<file path="config.mk">
export PLATFORM = asap7
export DESIGN_NAME = fir_feed_controller
export DESIGN_NICKNAME = d
export VERILOG_FILES = /design/src/rtl/fir_feed_pkg.sv /design/src/rtl/fir_sample_fifo.sv /design/src/rtl/fir_feed_controller.sv
export SDC_FILE = /design/constraint.sdc
export NUM_CORES = 1
export LEC_CHECK = 0
export BUFFER_PORTS_ARGS = -buffer_cell BUFx2_ASAP7_75t_R
export CAP_MARGIN = 30
export CORE_MARGIN = 1
export CORE_UTILIZATION = 50
export CORNER = TC
export CTS_CLUSTER_SIZE = 14
export DETAILED_ROUTE_END_ITERATION = 6
export GPL_TIMING_DRIVEN = 0
export PLACE_DENSITY = 0.68
export REMOVE_ABC_BUFFERS = 1
export SETUP_SLACK_MARGIN = 40.0
export SYNTH_ARGS = -nofsm -noshare
export SYNTH_HDL_FRONTEND = slang
export SYNTH_SLANG_ARGS = --single-unit
</file>
<file path="constraint.sdc">
# times in ps, capacitances in fF
create_clock -name clock -period 594 [get_ports clock]
set_clock_uncertainty 5 [all_clocks]
set_input_delay 89.1 -clock clock [delete_from_list [all_inputs] [get_ports clock]]
set_output_delay 89.1 -clock clock [all_outputs]
set_load 3 [all_outputs]
</file>
<file path="src/rtl/fir_feed_pkg.sv">
// ----------------------------------------------------------------------------
// Module   : fir_feed_pkg
// Brief    : Shared types and sizing helpers for the FIR feed controller.
// Revision : 1.0
// ----------------------------------------------------------------------------
`default_nettype none

package fir_feed_pkg;

    localparam int DEFAULT_DATA_WIDTH = 8;

    typedef logic signed [DEFAULT_DATA_WIDTH-1:0] sample_t;

    typedef enum logic [2:0] {
        ST_IDLE   = 3'd0,
        ST_REQ    = 3'd1,
        ST_COEFF  = 3'd2,
        ST_STREAM = 3'd3,
        ST_FLUSH  = 3'd4,
        ST_STOP   = 3'd5,
        ST_HOLD   = 3'd6,
        ST_DONE   = 3'd7
    } feed_state_t;

    function automatic int addr_width(input int n);
        return (n > 1) ? $clog2(n) : 1;
    endfunction

    function automatic int ptr_width(input int depth);
        return (depth > 1) ? $clog2(depth) : 1;
    endfunction

endpackage

`default_nettype wire

</file>
<file path="src/rtl/fir_sample_fifo.sv">
// ----------------------------------------------------------------------------
// Module   : fir_sample_fifo
// Brief    : Synchronous sample FIFO carrying data plus an end-of-run bit.
// Revision : 1.0
// ----------------------------------------------------------------------------
`default_nettype none

module fir_sample_fifo
    import fir_feed_pkg::*;
#(
    parameter int DATA_WIDTH = 8,
    parameter int DEPTH      = 16,
    localparam int PTR_WIDTH = ptr_width(DEPTH)
) (
    input  logic                  clock,
    input  logic                  resetN,
    input  logic                  push,
    input  logic [DATA_WIDTH-1:0] pushData,
    input  logic                  pushLast,
    input  logic                  pop,
    output logic [DATA_WIDTH-1:0] popData,
    output logic                  popLast,
    output logic                  full,
    output logic                  empty,
    output logic [PTR_WIDTH:0]    count
);

    localparam logic [PTR_WIDTH:0] C_DEPTH = (PTR_WIDTH+1)'(DEPTH);

    logic [DATA_WIDTH:0] r_mem [DEPTH];
    logic [PTR_WIDTH:0]  r_wrPtr;
    logic [PTR_WIDTH:0]  r_rdPtr;
    logic                w_doPush;
    logic                w_doPop;

    // Extra pointer MSB distinguishes full from empty when indices match
    assign count    = r_wrPtr - r_rdPtr;
    assign full     = (count == C_DEPTH);
    assign empty    = (r_wrPtr == r_rdPtr);
    assign w_doPush = push && !full;
    assign w_doPop  = pop && !empty;
    assign {popLast, popData} = r_mem[r_rdPtr[PTR_WIDTH-1:0]];

    always_ff @(posedge clock or negedge resetN) begin
        if (!resetN) begin
            r_wrPtr <= '0;
            r_rdPtr <= '0;
        end else begin
            if (w_doPush) r_wrPtr <= r_wrPtr + 1'b1;
            if (w_doPop)  r_rdPtr <= r_rdPtr + 1'b1;
        end
    end

    always_ff @(posedge clock) begin
        if (w_doPush) r_mem[r_wrPtr[PTR_WIDTH-1:0]] <= {pushLast, pushData};
    end

endmodule

`default_nettype wire

</file>
<file path="src/rtl/fir_feed_controller.sv">
// ----------------------------------------------------------------------------
// Module   : fir_feed_controller
// Brief    : Loads FIR coefficients, streams buffered samples, ends the run.
//            Define FIR_FLUSH_EN to append LENGTH-1 zero samples before STOP.
// Revision : 1.0
// ----------------------------------------------------------------------------
`default_nettype none

module fir_feed_controller
    import fir_feed_pkg::*;
#(
    parameter int LENGTH     = 20,
    parameter int DATA_WIDTH = 8,
    parameter int FIFO_DEPTH = 16,
    localparam int ADDR_WIDTH = addr_width(LENGTH)
) (
    input  logic                  clock,
    input  logic                  resetN,
    input  logic                  coeffWrEn,
    input  logic [ADDR_WIDTH-1:0] coeffWrAddr,
    input  logic [DATA_WIDTH-1:0] coeffWrData,
    input  logic                  start,
    input  logic                  sampleValid,
    input  logic [DATA_WIDTH-1:0] sampleIn,
    input  logic                  sampleLast,
    output logic                  sampleReady,
    output logic                  loadCoeff,
    output logic                  coeffSetFlag,
    output logic [DATA_WIDTH-1:0] coeffIn,
    output logic                  loadDataFlag,
    output logic [DATA_WIDTH-1:0] dataIn,
    output logic                  stopDataLoadFlag,
    output logic                  busy,
    output logic                  done
);

    localparam int PTR_WIDTH = ptr_width(FIFO_DEPTH);
    localparam logic [ADDR_WIDTH-1:0] C_LAST_IDX = ADDR_WIDTH'(LENGTH - 1);
    localparam logic [PTR_WIDTH:0]    C_DEPTH    = (PTR_WIDTH+1)'(FIFO_DEPTH);

    feed_state_t            r_state, w_nextState;
    logic [DATA_WIDTH-1:0]  r_table [LENGTH];
    logic [ADDR_WIDTH-1:0]  r_idx, w_nIdx;
    logic                   r_seenLast, w_nSeenLast;
    logic                   r_lastAcc, w_nLastAcc;

    logic                   r_sampleReady, w_nReady;
    logic                   r_loadCoeff, w_nLoadCoeff;
    logic                   r_coeffSet, w_nCoeffSet;
    logic [DATA_WIDTH-1:0]  r_coeffIn, w_nCoeffIn;
    logic                   r_loadData, w_nLoadData;
    logic [DATA_WIDTH-1:0]  r_dataIn, w_nDataIn;
    logic                   r_stop, w_nStop;
    logic                   r_busy;
    logic                   r_done, w_nDone;

    logic                   w_push, w_pop, w_tryPop;
    logic [DATA_WIDTH-1:0]  w_fifoData;
    logic                   w_fifoLast, w_full, w_empty;
    logic [PTR_WIDTH:0]     w_count, w_countNext;
    logic                   w_addrOk;

`ifdef FIR_FLUSH_EN
    localparam logic [ADDR_WIDTH-1:0] C_FLUSH_LAST = ADDR_WIDTH'(LENGTH - 2);
    logic [ADDR_WIDTH-1:0]  r_flushCnt, w_nFlushCnt;
`endif

    assign sampleReady      = r_sampleReady;
    assign loadCoeff        = r_loadCoeff;
    assign coeffSetFlag     = r_coeffSet;
    assign coeffIn          = r_coeffIn;
    assign loadDataFlag     = r_loadData;
    assign dataIn           = r_dataIn;
    assign stopDataLoadFlag = r_stop;
    assign busy             = r_busy;
    assign done             = r_done;

    assign w_push   = sampleValid && r_sampleReady && !w_full;
    assign w_addrOk = {{(32-ADDR_WIDTH){1'b0}}, coeffWrAddr} < 32'(LENGTH);

    fir_sample_fifo #(
        .DATA_WIDTH (DATA_WIDTH),
        .DEPTH      (FIFO_DEPTH)
    ) u_fifo (
        .clock    (clock),
        .resetN   (resetN),
        .push     (w_push),
        .pushData (sampleIn),
        .pushLast (sampleLast),
        .pop      (w_pop),
        .popData  (w_fifoData),
        .popLast  (w_fifoLast),
        .full     (w_full),
        .empty    (w_empty),
        .count    (w_count)
    );

    always_ff @(posedge clock or negedge resetN) begin
        if (!resetN) begin
            for (int i = 0; i < LENGTH; i++) r_table[i] <= '0;
        end else if (r_state == ST_IDLE && coeffWrEn && w_addrOk) begin
            r_table[coeffWrAddr] <= coeffWrData;
        end
    end

    // Outputs are registered from the next-state decision, so every output
    // reflects the state held in r_state during the same cycle.
    always_comb begin
        w_nextState  = r_state;
        w_tryPop     = 1'b0;
        w_pop        = 1'b0;
        w_nIdx       = r_idx;
        w_nSeenLast  = r_seenLast;
        w_nLastAcc   = r_lastAcc;
        w_nLoadCoeff = 1'b0;
        w_nCoeffSet  = 1'b0;
        w_nCoeffIn   = r_coeffIn;
        w_nLoadData  = 1'b0;
        w_nDataIn    = r_dataIn;
        w_nStop      = 1'b0;
        w_nDone      = 1'b0;
`ifdef FIR_FLUSH_EN
        w_nFlushCnt  = r_flushCnt;
`endif
        if (w_push && sampleLast) w_nLastAcc = 1'b1;

        case (r_state)
            ST_IDLE: begin
                if (start) begin
                    w_nextState  = ST_REQ;
                    w_nLoadCoeff = 1'b1;
                    w_nSeenLast  = 1'b0;
                    w_nLastAcc   = 1'b0;
                end
            end
            ST_REQ: begin
                w_nextState = ST_COEFF;
                w_nIdx      = '0;
                w_nCoeffIn  = r_table[0];
                w_nCoeffSet = (C_LAST_IDX == '0);
            end
            ST_COEFF: begin
                if (r_idx == C_LAST_IDX) begin
                    w_nextState = ST_STREAM;
                    w_tryPop    = 1'b1;
                end else begin
                    w_nIdx      = r_idx + 1'b1;
                    w_nCoeffIn  = r_table[r_idx + 1'b1];
                    w_nCoeffSet = ((r_idx + 1'b1) == C_LAST_IDX);
                end
            end
            ST_STREAM: begin
                if (r_seenLast) begin
`ifdef FIR_FLUSH_EN
                    if (LENGTH > 1) begin
                        w_nextState = ST_FLUSH;
                        w_nLoadData = 1'b1;
                        w_nDataIn   = '0;
                        w_nFlushCnt = '0;
                    end else begin
                        w_nextState = ST_STOP;
                        w_nStop     = 1'b1;
                    end
`else
                    w_nextState = ST_STOP;
                    w_nStop     = 1'b1;
`endif
                end else begin
                    w_tryPop = 1'b1;
                end
            end
`ifdef FIR_FLUSH_EN
            ST_FLUSH: begin
                if (r_flushCnt == C_FLUSH_LAST) begin
                    w_nextState = ST_STOP;
                    w_nStop     = 1'b1;
                end else begin
                    w_nFlushCnt = r_flushCnt + 1'b1;
                    w_nLoadData = 1'b1;
                    w_nDataIn   = '0;
                end
            end
`endif
            ST_STOP: w_nextState = ST_HOLD;
            ST_HOLD: begin
                w_nextState = ST_DONE;
                w_nDone     = 1'b1;
            end
            ST_DONE: w_nextState = ST_IDLE;
            default: w_nextState = ST_IDLE;
        endcase

        if (w_tryPop && !w_empty) begin
            w_pop       = 1'b1;
            w_nLoadData = 1'b1;
            w_nDataIn   = w_fifoData;
            w_nSeenLast = w_fifoLast;
        end
    end

    // Ready is predicted from next-cycle occupancy so the FIFO never overfills
    assign w_countNext = w_count + (PTR_WIDTH+1)'(w_push) - (PTR_WIDTH+1)'(w_pop);
    assign w_nReady    = (w_nextState == ST_REQ || w_nextState == ST_COEFF ||
                          w_nextState == ST_STREAM) && !w_nLastAcc &&
                         (w_countNext != C_DEPTH);

    always_ff @(posedge clock or negedge resetN) begin
        if (!resetN) begin
            r_state       <= ST_IDLE;
            r_idx         <= '0;
            r_seenLast    <= 1'b0;
            r_lastAcc     <= 1'b0;
            r_sampleReady <= 1'b0;
            r_loadCoeff   <= 1'b0;
            r_coeffSet    <= 1'b0;
            r_coeffIn     <= '0;
            r_loadData    <= 1'b0;
            r_dataIn      <= '0;
            r_stop        <= 1'b0;
            r_busy        <= 1'b0;
            r_done        <= 1'b0;
        end else begin
            r_state       <= w_nextState;
            r_idx         <= w_nIdx;
            r_seenLast    <= w_nSeenLast;
            r_lastAcc     <= w_nLastAcc;
            r_sampleReady <= w_nReady;
            r_loadCoeff   <= w_nLoadCoeff;
            r_coeffSet    <= w_nCoeffSet;
            r_coeffIn     <= w_nCoeffIn;
            r_loadData    <= w_nLoadData;
            r_dataIn      <= w_nDataIn;
            r_stop        <= w_nStop;
            r_busy        <= (w_nextState != ST_IDLE);
            r_done        <= w_nDone;
        end
    end

`ifdef FIR_FLUSH_EN
    always_ff @(posedge clock or negedge resetN) begin
        if (!resetN) r_flushCnt <= '0;
        else         r_flushCnt <= w_nFlushCnt;
    end
`endif

endmodule

`default_nettype wire
</file>
==> results of run 1 <==
[cells in the final DEF, fill, tap and decap left out, types with 9 or more instances in the layout]
cell / synthesis / final
AO21x1: 336 / 336
OAI21x1: 38 / 38
AND3x1: 39 / 35
NOR2x1: 266 / 266
AO21x2: 21 / 21
AND4x1: 34 / 26
TIEHIx1: 1 / 203
BUFx16f: 0 / 26
AND2x2: 83 / 83
BUFx10: 0 / 14
DFFHQNx1: 144 / 144
BUFx6f: 23 / 16
OA21x2: 81 / 81
OA211x2: 82 / 84
NAND2x1: 111 / 111
XNOR2x2: 12 / 12
INVx1: 132 / 129
BUFx2: 121 / 60
OR3x1: 52 / 52
OR2x2: 9 / 9
DFFASRHQNx1: 203 / 203
[power groups by stage]
stage	clock network (W)	registers, W	logic [W]
3_3_place_gp	0	0.00162	0.00154
3_5_place_dp	0	0.00152	0.00170
2_1_floorplan	0	0.00157	0.00135
5_1_grt	0.000611	0.00152	0.00182
6_report	0.000584	0.00150	0.00174
4_1_cts	0.000589	0.00150	0.00172
[flip-flops by register name (all words and copies together), names as in the netlist, 3 cells and up]
signal          cells
r_state             3
r_table           160
coeffIn             8
u_fifo.r_wrPtr      5
u_fifo.r_mem      144
r_idx               5
u_fifo.r_rdPtr      5
dataIn              8
[through the flow]
stage,utilization (%),power (W),instance area (um2)
5_1_grt,55.0,0.00395,278
4_1_cts,54.8,0.00382,277
3_3_place_gp,51.4,0.00317,260
6_report,55.0,0.00383,278
2_1_floorplan,-,0.00291,252
3_5_place_dp,52.6,0.00322,266
[layer usage]
| layer | track usage [%] | wire, um | vias to the layer above |
|---|---|---|---|
| M7 | 0 | 0 | - |
| M6 | 0 | 0 | 0 |
| M5 | 1.42 | 81 | 0 |
| M4 | 2.01 | 659 | 84 |
| M3 | 19.9 | 2500 | 1135 |
| M2 | 28.1 | 2170 | 9675 |
| M1 | - | - | 6387 |
[cells by family (layout without fill, tap and decap cells)]
logic type               after synthesis  in the layout  share of synthesized area [%]
buffers and inverters                290            265                           7.64
AO/OA/AOI/OAI                        600            602                           23.4
adder cells (fa/ha/maj)                1              1                         0.0796
XOR/XNOR                              20             20                           1.26
other                                  1            203                         0.0171
AND/OR/NAND/NOR                      608            608                           21.3
flip-flops                           347            347                           46.4
[repair_timing]
action / in CTS / in global routing
pin swaps: 1 / 4
hold buffers: 2 / 0
setup buffers: 5 / 9
endpoints found under the hold margin: 16 / 0
resized for setup: 15 / 0
cloned: 2 / 0
setup endpoints to repair: 152 / 114
[worst register-to-register path, stage by stage, from the launching register on]
cell and delay, ps:
DFFASRHQNx1 118, BUFx6f 47, BUFx10 35, NOR3x1 63
NAND2x1 55, NAND2x1 62, AO32x1 54, OA21x2 25
OR4x1 36, OA211x2 36
[worst max path at each step]
| stage | slack (ps) | start | to |
|---|---|---|---|
| floorplan | -497 | u_fifo.r_rdPtr[0]$_DFFE_PN0P_ | u_fifo.r_mem[10][7]$_DFFE_PP_ |
| global placement | -772 | u_fifo.r_rdPtr[0]$_DFFE_PN0P_ | u_fifo.r_mem[6][7]$_DFFE_PP_ |
| detailed placement | -90 | u_fifo.r_rdPtr[0]$_DFFE_PN0P_ | u_fifo.r_mem[6][7]$_DFFE_PP_ |
| CTS | 49 | u_fifo.r_rdPtr[1]$_DFFE_PN0P_ | u_fifo.r_wrPtr[4]$_DFFE_PN0P_ |
| global route | 40 | u_fifo.r_rdPtr[1]$_DFFE_PN0P_ | u_fifo.r_mem[8][0]$_DFFE_PP_ |
| finish | 50 | r_idx[0]$_DFFE_PN0P_ | coeffIn[3]$_DFFE_PN0P_ |
[layout make-up]
type / count / area (um2)
clock buffer: 39 / 9.48
clock inverter: 1 / 0.379
fill: 2610 / 228
inverter: 133 / 5.88
multi-input combinational: 1231 / 119
sequential: 347 / 119
tap: 166 / 4.84
tie: 203 / 8.88
timing repair buffer: 92 / 11.2
==> results.md, run 1 <==
* Status: complete, no violations
* Clk sinks at 347
* Synth Cell Area at 257 um2
* Worst R2R Path Depth at 9
* CTS tree: built
* Gr ovfl total at 0
* Critical path's largest stage delay at 118 ps
* Max Freq at 1840 MHz
* Slew @ Worst Pin at 170 ps
* Switch share at 34.4%
* Placed insts at 2154
* Part of the power in registers at 39.3%
* RR Startpoint: r_idx[0]$_DFFE_PN0P_
* Pre-CTS setup slack at -89.7 ps
* Worst EP arrival at 630 ps
* Final wirelength at 5410 um
* CTS Root Cell: BUFx8
* Peak VDD IR at 4.81 mV
* Vias in the first global route at 14875
* Max cap viols at 0
* Area growth syn-to-layout at 8.46%
* Setup Viol. Count Final at 0
* Clock transition at the registers of the reported paths at 13 ps
* Die Wd at 24.7 um
* Dpl hpwl at 3490 um
* Die area at 608 um2
* Mean post-synth cell area at 0.137 um2
* Via count at 17281
* Tightest hold margin at 8.00 ps
* Nets at 2064
* Critical path depth at 9
* Yosys cell types at 45
* Remaining antenna violation count after routing at 0
* TNS Setup at 0 ps
* Hold WC Path Type: primary input to flop
* Routed WL per cell at 2.45 um
* Worst skew pair latency at 102 ps
* Logic pwr share at 45.5%
* Family with the most delay on the worst path: simple AND/OR/NAND/NOR gates
* Vias per cell at 7.81
* Slowest CP cell: DFFASRHQNx1
* Psw at 0.00132 W
* R2r endpoint: coeffIn[3]$_DFFE_PN0P_
* First-pass GRT wire length at 8230 um
* Most frequent cell on the critical path: NAND2x1
* Minimum clock period after layout at 544 ps
* Area share of the largest cell type after synthesis at 30.0%
* Synth area leaders: DFFASRHQNx1 30%, DFFHQNx1 16%, AO21x1 11%, NOR2x1 9.1%, NAND2x1 3.8%
* Yosys warnings at 1
* Total GRT Usage at 10.4%
* Critical path class: flop to flop
* Asr flop ratio synth at 58.5%
* Share of post-route cells with drive strength above 1 at 22.6%
* Fin. Hold Viols at 0
* Io pins at 50
* Pwr Density at 13800 nW/um2
* Synth Flop Type: DFFASRHQNx1
* Top-count cell post-synth: AO21x1
* Crit-path max FO at 15
* GPL Wtd Cong at 0.570
* Worst EP required at 680 ps
* Drt first pass iters at 4
* Area leader, netlist: DFFASRHQNx1
* Cells along the critical path: BUFx6f, BUFx10, NOR3x1, NAND2x1, NAND2x1, AO32x1, OA21x2, OR4x1, OA211x2
* Core Area at 506 um2
* Critical path capture point type: flop
* Die span in y at 24.7 um
* Non-Filler Instances at 2212
* Startpoint Class: flop
* Leakage at 209 nW
* Hold Startpoint: start
* Port bufs at 49
* Final slew viol count at 0
* Internal at 0.00251 W
* Hold Path Depth at 2
* Register area share after synthesis at 46.4%
* #FFs+latches synth at 347
* Reg2Reg Setup Slack at 50 ps
* Worst Slack Setup Final at 49.8 ps
* # H-tree levels at 1
* CTS max path bufs at 3
* Synth Instances at 1867
* Crit path buffers/inverters at 2
* Largest net degree at the start of global routing at 68
* Initial Util at 50.7%
* Rel. slew slack at 46.9%
* Clock share of power at 15.3%
* Final period utilization at 91.6%
* N_diodes at 0
* FP Rows at 83
* Hold EP: loadCoeff$_DFF_PN0_
* DRC Markers at 0
* Iter 0 DRT Violations at 435
* Num CTS Buffers at 28
* Post-synth top cells: 336 x AO21x1, 266 x NOR2x1, 203 x DFFASRHQNx1, 144 x DFFHQNx1, 132 x INVx1
* RSZ-0062 raised after global routing: no
Power figures use the tool's default switching activity.
==> run 2: changes to the inputs <==
- PLACE_DENSITY: 0.68 -> default
- PLACE_DENSITY_LB_ADDON: default -> 0.3
==> run 2 against run 1 <==
Net effect: count of clock-buffer cells in the layout is 10 higher; via count is 2.2% higher; core utilization is 0.84 points higher; flip-flop and latch count stayed put; worst hold slack worse by 2.2 ps; total power is 1.9% higher; maximum frequency is 1.2% higher; combinational power is 3% higher; sequential share of layout area is 0.64 points lower; critical endpoint is now sampleReady$_DFF_PN0_.
==> results.md, run 2 (same netlist as run 1, synthesis figures left out) <==
* Status: complete, no violations
* Family with the most delay on the worst path: compound AO/OA/AOI/OAI gates
* Routed WL per cell at 2.45 um (+0.18%)
* Iter 0 DRT Violations at 466 (+7.1%)
* Worst Slack Setup Final at 56.3 ps (+6.47 ps)
* Die Wd at 24.7 um (unchanged)
* GPL Wtd Cong at 0.582 (+2.2%)
* Critical path capture point type: flop
* CTS Root Cell: BUFx8
* Cells along the critical path: BUFx10, BUFx12f, BUFx12f, CKINVDCx8, BUFx16f, AND2x4, FAx1, BUFx3, NOR2x1, AO221x1, AO32x2, OA211x2, BUFx6f, XNOR2x1, OA21x2, OA211x2
* Crit-path max FO at 17 (+2)
* First-pass GRT wire length at 8500 um (+3.4%)
* Drt first pass iters at 5 (+1)
* Max reg flops at 160 (unchanged)
* Area growth syn-to-layout at 10.1%
* Leakage at 216 nW (+3.3%)
* Share of post-route cells with drive strength above 1 at 24.0% (+1.5 points)
* Total GRT Usage at 10.7% (+0.23 points)
* Peak VDD IR at 4.42 mV (-8.1%)
* Final period utilization at 90.5% (-1.1 points)
* Max Freq at 1860 MHz (+1.2%)
* Max cap viols at 0 (unchanged)
* Vias in the first global route at 15579 (+4.7%)
* # H-tree levels at 1 (unchanged)
* N_diodes at 0 (unchanged)
* Final wirelength at 5520 um (+1.9%)
* Worst EP required at 679 ps (about the same)
* Hold WC Path Type: primary input to async pin
* Commonest non-fill, non-tap cells in the layout: 336 x AO21x1, 266 x NOR2x1, 203 x DFFASRHQNx1, 203 x TIEHIx1, 144 x DFFHQNx1
* Final Core Density at 55.8% (+0.84 points)
* Worst skew pair latency at 99 ps (-2 ps)
* Fin. Hold Viols at 0 (unchanged)
* Largest net degree at the start of global routing at 71 (+4.4%)
* Nets at 2092 (+1.4%)
* CTS tree: built
* Minimum clock period after layout at 538 ps (-6.47 ps)
* RSZ-0062 raised after global routing: no
* Clk sinks at 347 (unchanged)
* Die area at 608 um2 (unchanged)
* Placed Area at 266 um2 (about the same)
* Dpl hpwl at 3480 um (-0.23%)
* Final instance area at 283 um2 (+1.5%)
* DRC Markers at 0 (unchanged)
* Core Area at 506 um2 (unchanged)
* Commonest non-fill, non-tap cell in the layout: AO21x1
* Pre-CTS setup slack at -153 ps (-63.1 ps)
* Slew @ Worst Pin at 166 ps (-4.38 ps)
* Slowest CP cell: DFFASRHQNx1
* Port bufs at 49 (unchanged)
* Worst EP arrival at 623 ps (-7 ps)
* Setup Viol. Count Final at 0 (unchanged)
* Top reg by flops: r_table
* Total power draw at 0.00390 W (+1.9%)
* Rel. slew slack at 48.2% (+1.4 points)
* Gr ovfl total at 0 (unchanged)
* Clock transition at the registers of the reported paths at 14 ps (about the same)
* Crit path buffers/inverters at 7 (+5)
* Startpoint Class: flop
* Pwr Density at 13800 nW/um2 (+0.39%)
* Critical path class: flop to flop
* Die span in y at 24.7 um (unchanged)
* Initial Util at 50.7% (unchanged)
* Critical path's largest stage delay at 64 ps (-54 ps)
* Num CTS Buffers at 28 (unchanged)
* CTS max path bufs at 3 (unchanged)
* Vias per cell at 7.85 (+0.49%)
* Final slew viol count at 0 (unchanged)
* Remaining antenna violation count after routing at 0 (unchanged)
* Io pins at 50 (unchanged)
* Via count at 17664 (+2.2%)
* TNS Setup at 0 ps (unchanged)
* FP Rows at 83 (unchanged)
[run 2: cell count changes in the layout (fill, tap and decap cells not counted), sizes merged]
cell / change
BUF: +36
AND3: +1
CKINVDC: +1
INV: -1
OA211: +1
[run 2: worst paths after layout]
check	startpoint	endpoint	slack (ps)	cells past startpoint
max	u_fifo.r_rdPtr[0]$_DFFE_PN0P_	sampleReady$_DFF_PN0_	56	16
min	resetN	u_fifo.r_wrPtr[4]$_DFFE_PN0P_	6	2
max reg2reg	u_fifo.r_rdPtr[0]$_DFFE_PN0P_	sampleReady$_DFF_PN0_	56	16
min reg2reg	coeffIn[5]$_DFFE_PN0P_	coeffIn[5]$_DFFE_PN0P_	53	1
max in group asynchronous	resetN	r_table[85]$_DFFE_PN0P_	361	4
min in group clock	start	loadCoeff$_DFF_PN0_	10	2
[run 2: power breakdown]
part	switching (W)	internal [W]	leakage, nW
registers	0.000259	0.00124	71.0
logic	0.000826	0.000972	129
clock network	0.000257	0.000347	15.5
total	0.00134	0.00256	216
[run 2: routing by layer]
metal / wire length (um) / GRT usage, %
M2: 2060 / 27.7
M3: 2610 / 21.0
M4: 756 / 2.18
M5: 85 / 1.45
M6: 3 / 0
M7: 0 / 0
[run 2: through the flow]
| step | instances | hold slack [ps] |
|---|---|---|
| global placement | 2127 | 53.2 |
| global route | 2250 | 5.98 |
| detailed placement | 2155 | 53.7 |
| CTS | 2239 | 6.24 |
| finish | 2250 | 5.85 |
| floorplan | 1912 | 50.1 |
[run 2: layout make-up]
class                   count  area, um2
clock inverters             1      0.379
flip-flops and latches    347        119
clock buffers              49       10.2
fillers                  2490        223
multi-input cells        1233        119
tie cells                 203       8.88
well taps                 166       4.84
inverters                 133       6.14
repair buffers            118       13.9
[run 2: timing repair]
action / CTS / global route
endpoints found under the hold margin: 30 / 0
endpoints found under the setup margin: 152 / 147
setup buffers: 30 / 9
resized for setup: 20 / 8
pin swaps: 9 / 5
hold buffers: 1 / 0
gates cloned: 3 / 2
==> run 3: changes to the inputs <==
- SYNTH_HIERARCHICAL: default -> 1
- SYNTH_MINIMUM_KEEP_SIZE: default -> 0
==> run 3 against run 2 <==
Net effect: flip-flop and latch count unchanged; critical path type unchanged; maximum frequency decreased by 0.21%; cell count increased by 0.27%; clock power about the same; combinational power about the same.
==> results.md, run 3 <==
* RSZ-0062 raised after global routing: no
* Worst skew pair latency at 98 ps (about the same)
* Slowest CP cell: OA31x2
* FP Rows at 84 (+1.2%)
* Final wirelength at 5980 um (+8.4%)
* Initial Util at 50.8% (about the same)
* Iter 0 DRT Violations at 548 (+18%)
* Clk sinks at 347 (unchanged)
* Die area at 624 um2 (+2.7%)
* Final period utilization at 90.7% (+0.19 points)
* Uppermost layer routed: M5
* Fin. Hold Viols at 0 (unchanged)
* M4 routed WL at 650 um (-14%)
* GPL Wtd Cong at 0.571 (-2.0%)
* Top reg by flops: r_table
* Dpl hpwl at 3790 um (+8.8%)
* Nets at 2097 (+0.24%)
* DRC Markers at 0 (unchanged)
* Status: complete, no violations
* Setup Viol. Count Final at 0 (unchanged)
* Vias in the first global route at 16406 (+5.3%)
* Drt first pass iters at 5 (unchanged)
* Mean post-synth cell area at 0.138 um2 (+0.72%)
* Non-Filler Instances at 2256 (+0.27%)
* First-pass GRT wire length at 9100 um (+7.0%)
* Register area share after synthesis at 45.0% (-1.3 points)
* Area leader, netlist: DFFASRHQNx1
* Pwr Density at 13300 nW/um2 (-3.4%)
* Placed insts at 2191 (+1.7%)
* Worst Slack Setup Final at 55.1 ps (-1.14 ps)
* Critical path's largest stage delay at 72 ps (+8 ps)
* Largest net degree at the start of global routing at 77 (+8.5%)
* CTS max path bufs at 3 (unchanged)
* Share of post-route cells with drive strength above 1 at 23.6% (-0.48 points)
* WL M2 at 2160 um (+4.8%)
* Peak VDD IR at 4.71 mV (+6.5%)
* # H-tree levels at 1 (unchanged)
* Via count at 18364 (+4.0%)
* Commonest non-fill, non-tap cell in the layout: AO21x1
* Total GRT Usage at 11.4% (+0.69 points)
* Leakage at 221 nW (+2.2%)
* Synth Cell Area at 264 um2 (+3.0%)
* Synth Instances at 1909 (+2.2%)
* Final Core Density at 55.1% (-0.76 points)
* Die Wd at 25.0 um (+1.4%)
* Area growth syn-to-layout at 8.53%
* Worst EP required at 673 ps (-6 ps)
* Gr ovfl total at 0 (unchanged)
* Top-count cell post-synth: AO21x1
* Synth area leaders: DFFASRHQNx1 29%, DFFHQNx1 16%, AO21x1 8.3%, NAND2x1 8.0%, OA211x2 4.6%
* Die span in y at 25.0 um (+1.4%)
* Final slew viol count at 0 (unchanged)
* Remaining antenna violation count after routing at 0 (unchanged)
* Crit-path max FO at 26 (+9)
* Most frequent cell on the critical path: AND3x1
* Asr flop ratio synth at 58.5% (unchanged)
* Max reg flops at 160 (unchanged)
* Routed WL per cell at 2.65 um (+8.2%)
* M3 wire len at 3030 um (+16%)
* Num CTS Buffers at 28 (unchanged)
* Worst EP arrival at 618 ps (-5 ps)
* Port bufs at 49 (unchanged)
* Area share of the largest cell type after synthesis at 29.1% (-0.87 points)
* Core Area at 521 um2 (+2.9%)
* Critical path class: flop to flop
* Vias per cell at 8.14 (+3.7%)
* N_diodes at 0 (unchanged)
* Max cap viols at 0 (unchanged)
* Startpoint Class: flop
* CTS Root Cell: BUFx8
* Hold Path Depth at 2
* Worst R2R Path Depth at 13 (-3)
* Io pins at 50 (unchanged)
* Critical path capture point type: flop
* Post-synth top cells: 252 x AO21x1, 243 x NAND2x1, 203 x DFFASRHQNx1, 168 x INVx1, 144 x DFFHQNx1
* Fill count at 2521 (+1.2%)
* Cells along the critical path: BUFx6f, BUFx6f, INVx6, FAx1, MAJx2, AO21x1, AND3x1, INVx1, AND3x4, AND3x1, OA31x2, AND3x1, AO21x1
* Clock transition at the registers of the reported paths at 16 ps (about the same)
* #FFs+latches synth at 347 (unchanged)
* Commonest non-fill, non-tap cells in the layout: 252 x AO21x1, 240 x NAND2x1, 203 x DFFASRHQNx1, 203 x TIEHIx1, 165 x INVx1
* Pre-CTS setup slack at -192 ps (-39.1 ps)
* Yosys warnings at 33 (+32)
* Hold WC Path Type: primary input to flop
* Rel. slew slack at 27.9% (-20 points)
* CTS tree: built
* Slew @ Worst Pin at 231 ps (+65.2 ps)
* Minimum clock period after layout at 539 ps (+1.14 ps)
* Yosys cell types at 48 (+6.7%)
* Synth Flop Type: DFFASRHQNx1
* Max Freq at 1860 MHz (-0.21%)
-- run 3: cell count changes after synthesis, moves of 21 or more --
| cell | previous run | this run |
|---|---|---|
| OA211x2 | 82 | 105 |
| AO21x2 | 21 | 0 |
| AND3x1 | 39 | 62 |
| INVx1 | 132 | 168 |
| NAND2x1 | 111 | 243 |
| AO21x1 | 336 | 252 |
| OAI22x1 | 3 | 75 |
| NOR2x1 | 266 | 106 |
-- run 3: layout make-up --
| class | instances | area, um2 | share of cell area (%) |
|---|---|---|---|
| Multi-Input combinational cell | 1230 | 125 | 43.7 |
| Sequential cell | 347 | 119 | 41.5 |
| Timing Repair Buffer | 88 | 10.8 | 3.75 |
| Clock buffer | 49 | 10.4 | 3.62 |
| Tie cell | 203 | 8.88 | 3.10 |
| Inverter | 171 | 7.64 | 2.66 |
| Tap cell | 168 | 4.90 | 1.71 |
-- run 3: final timing paths --
kind                                                from                            end  slack [ps]
max reg2reg                u_fifo/r_rdPtr[1]$_DFFE_PN0P_   u_fifo/r_mem[3][2]$_DFFE_PP_          55
min reg2reg                u_fifo/r_mem[14][3]$_DFFE_PP_  u_fifo/r_mem[14][3]$_DFFE_PP_          47
min in group asynchronous                         resetN        r_table[15]$_DFFE_PN0P_          19
max in group asynchronous                         resetN       r_table[119]$_DFFE_PN0P_         460
min                                                start            loadCoeff$_DFF_PN0_          17
max                        u_fifo/r_rdPtr[1]$_DFFE_PN0P_   u_fifo/r_mem[3][2]$_DFFE_PP_          55
-- run 3: repair_timing --
item                                    CTS  global route
gates resized for setup                  14             6
pin swaps                                 1             2
endpoints found under the setup margin  154           103
cloned                                    4             0
hold endpoints to repair                  9             0
setup buffers                             5             5
hold buffers                              2             0
-- run 3: where the power goes --
| group | internal, W | switching (W) | leakage (nW) |
|---|---|---|---|
| combinational | 0.000896 | 0.000905 | 134 |
| clock | 0.000350 | 0.000256 | 15.5 |
| sequential | 0.00119 | 0.000232 | 71.3 |
| total | 0.00243 | 0.00139 | 221 |
-- run 3: logic make-up after synthesis --
| group | synth area share, % |
|---|---|
| other cells | 0.0331 |
| compound gates | 25.0 |
| simple gates | 20.6 |
| buf+inv | 8.02 |
| fa+ha+maj | 0.226 |
| flops | 45.0 |
| xor+xnor | 1.16 |
-- run 3: worst max-delay path, delay by kind of cell, from the launching register on --
kind                       cells  cell delay (ps)
and+or+nand+nor                4              138
AOI/OAI and AO/OA              3              120
buffers and inverters          4               97
adders and majority gates      2               79
DFF                            1               68
-- run 3: per-layer routing --
layer / GRT usage, % / vias to the layer above
M7: 0 / -
M2: 27.4 / 10344
M5: 1.90 / 0
M4: 2.08 / 103
M1: - / 6652
M6: 0 / 0
M3: 23.9 / 1265
-- run 3: metrics by stage --
| stage | total power [W] | instance area, um2 | hold WS (ps) | setup TNS (ps) |
|---|---|---|---|---|
| after floorplan | 0.00285 | 259 | 44.6 | -63076 |
| after global placement | 0.00313 | 268 | 45.9 | -107130 |
| final | 0.00382 | 287 | 16.5 | 0 |
| after CTS | 0.00380 | 286 | 13.7 | 0 |
| after global routing | 0.00393 | 287 | 12.0 | 0 |
| after detailed placement | 0.00318 | 274 | 46.2 | -22896 |
